`src/rtl/sha512_padder_if.sv`:
```
// rtl/sha512_padder_if.sv - byte-in / block-out handshake bundle for the SHA-512 padder
interface sha512_padder_if #(
  parameter int BLOCK_W = 1024
);
  logic               in_valid;
  logic               in_ready;
  logic [7:0]         in_data;
  logic               in_last;
  logic               out_valid;
  logic               out_ready;
  logic [BLOCK_W-1:0] out_block;
  logic               out_last;

  modport master (
    output in_valid, in_data, in_last, out_ready,
    input  in_ready, out_valid, out_block, out_last
  );

  modport slave (
    input  in_valid, in_data, in_last, out_ready,
    output in_ready, out_valid, out_block, out_last
  );
endinterface

```
`src/rtl/sha512_padder.sv`:
```
// rtl/sha512_padder.sv - FIPS 180-4 SHA-512 message padder, byte stream in, 1024-bit blocks out
module sha512_padder #(
  parameter int CNT_W   = 32,
  parameter int BLOCK_W = 1024
) (
  input logic            clk,
  input logic            rst_n,
  sha512_padder_if.slave bus
);
  localparam logic [0:0] S_FILL = 1'b0;
  localparam logic [0:0] S_OUT  = 1'b1;

  localparam logic [1:0] P_NONE     = 2'd0;
  localparam logic [1:0] P_LEN_ONLY = 2'd1;
  localparam logic [1:0] P_MARK_LEN = 2'd2;

  logic [0:0]         state;
  logic [6:0]         idx;
  logic [CNT_W-1:0]   count;
  logic [1:0]         pending;
  logic [BLOCK_W-1:0] blk;
  logic               last_r;

  logic [7:0]         p;
  logic [9:0]         hi_k;
  logic [9:0]         hi_p;
  logic [CNT_W-1:0]   count_n;
  logic [127:0]       len_new;
  logic [127:0]       len_cur;

  assign p       = {1'b0, idx} + 8'd1;
  assign hi_k    = 10'd1023 - {idx, 3'b000};
  assign hi_p    = 10'd1023 - {p[6:0], 3'b000};
  assign count_n = count + CNT_W'(1);
  assign len_new = 128'({count_n, 3'b000});
  assign len_cur = 128'({count, 3'b000});

  assign bus.in_ready  = (state == S_FILL);
  assign bus.out_valid = (state == S_OUT);
  assign bus.out_block = blk;
  assign bus.out_last  = last_r;

  always_ff @(posedge clk or negedge rst_n) begin
    if (!rst_n) begin
      state   <= S_FILL;
      idx     <= '0;
      count   <= '0;
      pending <= P_NONE;
      blk     <= '0;
      last_r  <= 1'b0;
    end else if (state == S_FILL) begin
      if (bus.in_valid) begin
        blk[hi_k -: 8] <= bus.in_data;
        count          <= count_n;
        if (!bus.in_last) begin
          if (p == 8'd128) begin
            state   <= S_OUT;
            last_r  <= 1'b0;
            pending <= P_NONE;
          end else begin
            idx <= p[6:0];
          end
        end else if (p <= 8'd111) begin
          // Message fits with its length: marker, zero gap already present, length tail.
          blk[hi_p -: 8] <= 8'h80;
          blk[127:0]     <= len_new;
          last_r         <= 1'b1;
          pending        <= P_NONE;
          state          <= S_OUT;
        end else if (p <= 8'd127) begin
          blk[hi_p -: 8] <= 8'h80;
          last_r         <= 1'b0;
          pending        <= P_LEN_ONLY;
          state          <= S_OUT;
        end else begin
          last_r  <= 1'b0;
          pending <= P_MARK_LEN;
          state   <= S_OUT;
        end
      end
    end else if (bus.out_ready) begin
      case (pending)
        P_LEN_ONLY: begin
          blk     <= {896'b0, len_cur};
          last_r  <= 1'b1;
          pending <= P_NONE;
        end
        P_MARK_LEN: begin
          blk     <= {8'h80, 888'b0, len_cur};
          last_r  <= 1'b1;
          pending <= P_NONE;
        end
        default: begin
          // Clearing here guarantees unwritten bytes of the next block read as zero.
          state  <= S_FILL;
          idx    <= '0;
          blk    <= '0;
          last_r <= 1'b0;
          if (last_r) count <= '0;
        end
      endcase
    end
  end
endmodule

```
`src/flat_wrapper.sv`:
```
// flat-port wrapper written by rule: the top's interface ports become plain ports
module sha512_padder_flat 
#(
  parameter int CNT_W   = 32,
  parameter int BLOCK_W = 1024
)
  (clk, rst_n, bus_in_valid, bus_in_data, bus_in_last, bus_out_ready, bus_in_ready, bus_out_valid, bus_out_block, bus_out_last);
  sha512_padder_if #(.BLOCK_W(BLOCK_W)) bus_i ();
  input logic clk;
  input logic rst_n;
  input wire logic [$bits(bus_i.in_valid)-1:0] bus_in_valid;
  input wire logic [$bits(bus_i.in_data)-1:0] bus_in_data;
  input wire logic [$bits(bus_i.in_last)-1:0] bus_in_last;
  input wire logic [$bits(bus_i.out_ready)-1:0] bus_out_ready;
  output wire logic [$bits(bus_i.in_ready)-1:0] bus_in_ready;
  output wire logic [$bits(bus_i.out_valid)-1:0] bus_out_valid;
  output wire logic [$bits(bus_i.out_block)-1:0] bus_out_block;
  output wire logic [$bits(bus_i.out_last)-1:0] bus_out_last;
  assign bus_i.in_valid = bus_in_valid;
  assign bus_i.in_data = bus_in_data;
  assign bus_i.in_last = bus_in_last;
  assign bus_i.out_ready = bus_out_ready;
  assign bus_in_ready = bus_i.in_ready;
  assign bus_out_valid = bus_i.out_valid;
  assign bus_out_block = bus_i.out_block;
  assign bus_out_last = bus_i.out_last;
  sha512_padder #(.CNT_W(CNT_W), .BLOCK_W(BLOCK_W)) u_core (.clk(clk), .rst_n(rst_n), .bus(bus_i));
endmodule
```
`config.mk`:
```
export PLATFORM = ihp-sg13g2
export DESIGN_NAME = sha512_padder_flat
export DESIGN_NICKNAME = d
export VERILOG_FILES = /design/src/rtl/sha512_padder_if.sv /design/src/rtl/sha512_padder.sv /design/src/flat_wrapper.sv
export SDC_FILE = /design/constraint.sdc
export NUM_CORES = 2
export LEC_CHECK = 0
export ABC_AREA = 1
export BUFFER_PORTS_ARGS = -buffer_cell sg13g2_buf_2
export CAP_MARGIN = 20
export CORE_ASPECT_RATIO = 0.8
export CORE_MARGIN = 25
export CORE_UTILIZATION = 50
export DETAILED_ROUTE_END_ITERATION = 16
export PLACE_DENSITY = 0.83
export REMOVE_ABC_BUFFERS = 1
export SLEW_MARGIN = 10
export SYNTH_ARGS = -nofsm -noshare
export SYNTH_HDL_FRONTEND = slang
export SYNTH_SLANG_ARGS = --single-unit
```
`constraint.sdc`:
```
create_clock -name clk -period 1.8 [get_ports clk]
set_input_delay 0.18 -clock clk [delete_from_list [all_inputs] [get_ports clk]]
set_output_delay 0.18 -clock clk [all_outputs]
set_load 0.02 [all_outputs]
```
==> metrics.md <==
| Metric | Value |
|---|---|
| Status | complete, but fails checks |
| Failing checks | max-fanout violations, negative setup slack |
| Number of buffers created by CTS | between 150 and 200 |
| GRT Util Overall | 17.0% |
| Sequential fraction of the synthesis area | 58.6% |
| Starting Density | 50.5% |
| Min setup slack post-route | -0.417 ns |
| Endpoints failing setup | 29 |
| Class of the tightest hold or removal check | in2reg |
| Clk sinks | 1067 |
| Core occupancy in the finished layout | 63.9% |
| Final number of hold-violating endpoints | 0 |
| Area of the core region | about 180000 sq um |
| Design area | roughly 110000 sq um |
| Placed cell area | a little over 100000 sq um |
| Worst-path clk slew | 0.03 ns |
| Die boundary height | 428 um |
| Mean area per synthesized cell | roughly 16 sq um |
| Most common cell after layout, fill and taps aside | sg13g2_buf_2 |
| Number of DRC markers after the initial detailed-route iteration | 4707 |
| Routed length per placed instance | about 42 um |
| Number of inserted filler cells in the final layout | 8205 |
| Final Critical Period | 2.22 ns |
| Number of antenna violations at the first check in global routing | 1 |
| Areal power density over the cells | 565 nW/um^2 |
| Number of standard cells in the final layout excluding fillers | 7376 |
| GRT Residual Overflow | 0 |
| Overall die width | 522 um |
| Peak ir drop on the vdd network | 18.2 mV |
| Maximum fanout along the worst path | 3 |
| Via count | 50700 |
| Number of nets in the layout | 7384 |
| Leakage | 4880 nW |
| H-tree depth | 5 |
| Overall power consumption | around 0.064 W |
| Area leader, netlist | sg13g2_dfrbpq_1 |
| Max_cap viols | 0 |
| Pins over their slew limit | 0 |
| Max-fanout violation count | 1 |
| Clock root buffer | sg13g2_buf_16 |
| Ratio of cells with drive above 1 in the final layout | a little under a quarter |
| DRC viols | 0 |
| Count of boundary I/O pins | 1040 |
| Global-route wire length before repair | between 400 and 500 mm |
| Count of different cell masters after synthesis | 29 |
| Worst rel slew slack | 82.9% |
| Largest buffer count on any clock path | 4 |
| Cell Count Post-Placement | between 7000 and 8000 |
| Via count of the first global-routing pass | 48500 |
| Vias/cell | 6.87 |
| Worst setup path category | reg2reg |
| Unrepaired setup endpoints after global routing | true |
| Tap Cells | 0 |
| Maximum number of pins on one net before global-route repair | 17 |
| Kind of start point of the critical path | flop |
| Worst-skew pair later-pin latency | 0.42 ns |
| Layout overhead on the synthesized area | 26.5% |
| Worst Hold Slack | 0.100 ns |
| Combined area of all synthesized cells | 89200 sq um |
| Flops & latches, synth | between 1000 and 1500 |
| Post-detailed-placement half-perimeter wirelength | 241 mm |
| Most frequent cells in the layout | sg13g2_buf_2, sg13g2_nor2_1, sg13g2_dfrbpq_1, sg13g2_buf_1, sg13g2_nor3_1 |
| Worst clock skew on the final layout | 0.0173 ns |
| Antenna diode instance count | 0 |
| Endpoint kind of the worst setup timing path | flop |
| Data required time of the critical path | 2.07 ns |
| Transition time at the pin with the least slew margin | 0.428 ns |
| Reg2Reg Setup Slack | -0.42 ns |
| IO Port Bufs | ~1000 |
| Number of warnings issued by yosys | 1 |
| Area enclosed by the die boundary | between 200000 and 250000 sq um |
| Gate count of the mapped netlist | between 5000 and 6000 |
| Standard-cell row count | 99 |
| Upper clock frequency limit | 0.451 GHz |
| Largest cells by area after synthesis | sg13g2_dfrbpq_1, sg13g2_nor2_1, sg13g2_nor3_1 |
| Top cell type's share of synthesized area | around three fifths |
| Post-route clock period utilization | 123% |
| Number of iterations in the first detailed-routing pass | 5 |
| Routability Congestion | about 0.64 |
| Antenna-violating nets left | 0 |
| Wire length reported by the detailed router | between 300 and 400 mm |
| CTS tree | done |
| Data arrival at the endpoint of the critical path | 2.49 ns |
power by group:
| part | switching (W) | internal (W) |
|---|---|---|
| Combinational | 0.00428 | 0.00185 |
| Clock | 0.00771 | 0.0154 |
| Sequential | 0.000665 | 0.0339 |
registers in the layout, summed over array words and instances (netlist names):
signal,count
u_core.bus.out_block,1024
u_core.count,32
u_core.bus.out_valid,1
u_core.idx,7
u_core.bus.out_last,1
u_core.pending,2
layout make-up:
cell class / count / area (sq um) / share of cell area, %
multi-input combinational: 3694 / 31400 / 27.8
sequential: 1067 / 52300 / 46.3
inverter: 364 / 2020 / 1.79
clock buffer: 190 / 8620 / 7.64
timing repair buffer: 2061 / 18600 / 16.5
what timing repair did:
action	CTS	global route
pin swaps	5	20
gates resized for setup	29	144
hold buffers	7	0
setup endpoints to repair	135	761
setup buffers	19	21
hold endpoints to repair	8	0
cell families (layout without fill, tap and decap cells):
family	Yosys count	count (layout)	synth area share (%)
and+or+nand+nor	2620	2620	23.1
DFF	1067	1067	58.6
buffers and inverters	907	2615	6.84
muxes	5	5	0.104
xor gates and xnor gates	6	6	0.0976
AOI/OAI and AO/OA	1063	1063	11.3
layer usage:
metal | global-route usage [%] | part of all wire [%] | vias to the layer above | wire length, um
Metal1 | - | - | 22800 | -
Metal3 | 28.9 | 47 | 3141 | 144000
Metal4 | 1.46 | 7.5 | 169 | 23100
Metal5 | 0.552 | 1.2 | - | 3650
Metal2 | 38.1 | 44 | 24600 | 137000
per-stage QoR:
| step | worst slack [ns] | setup TNS (ns) |
|---|---|---|
| 2_1_floorplan | -9.33 | -8440.89 |
| 3_3_place_gp | -0.211 | -9.49 |
| 3_5_place_dp | -0.271 | -16.56 |
| 4_1_cts | -0.284 | -5.05 |
| 5_1_grt | -0.557 | -12.57 |
| 6_report | -0.417 | -8.91 |
worst paths after layout:
check / cells after the start / to / from
max in group asynchronous: 6 / u_core.bus.out_block[422] / rst_n
worst min-delay path: 3 / u_core.bus.out_valid / bus_out_ready
worst max register to register: 17 / u_core.bus.out_block[32] / u_core.count[1]
worst min register to register: 2 / u_core.bus.out_block[379] / u_core.bus.out_block[379]
min in group asynchronous: 3 / u_core.bus.out_block[478] / rst_n
worst max-delay path: 17 / u_core.bus.out_block[32] / u_core.count[1]
Yosys cell counts, drive strengths merged:
master  count
a21o       20
a21oi     459
a221oi     30
a22oi      92
and2        4
buf       543
dfrbpq   1067
inv       364
mux2        5
nand2     499
nand2b    142
nand3     183
nand3b      2
nand4       5
nor2     1264
nor2b       8
nor3      513
o21ai     462
xnor2       6
worst max-delay path: stages (launching register included):
cell	delay [ns]
sg13g2_dfrbpq_2	0.19
sg13g2_nand2_2	0.06
sg13g2_nor3_2	0.14
sg13g2_nand4_1	0.19
sg13g2_nor3_2	0.11
sg13g2_nand4_1	0.14
sg13g2_buf_2	0.12
sg13g2_nor3_2	0.12
sg13g2_nand4_1	0.13
sg13g2_buf_4	0.12
sg13g2_nor3_2	0.12
sg13g2_nand3_1	0.12
sg13g2_buf_4	0.11
sg13g2_inv_1	0.05
sg13g2_nand2_2	0.06
sg13g2_xnor2_1	0.13
sg13g2_nand2_1	0.09
sg13g2_a22oi_1	0.09
(Power assumes the default switching activity.)
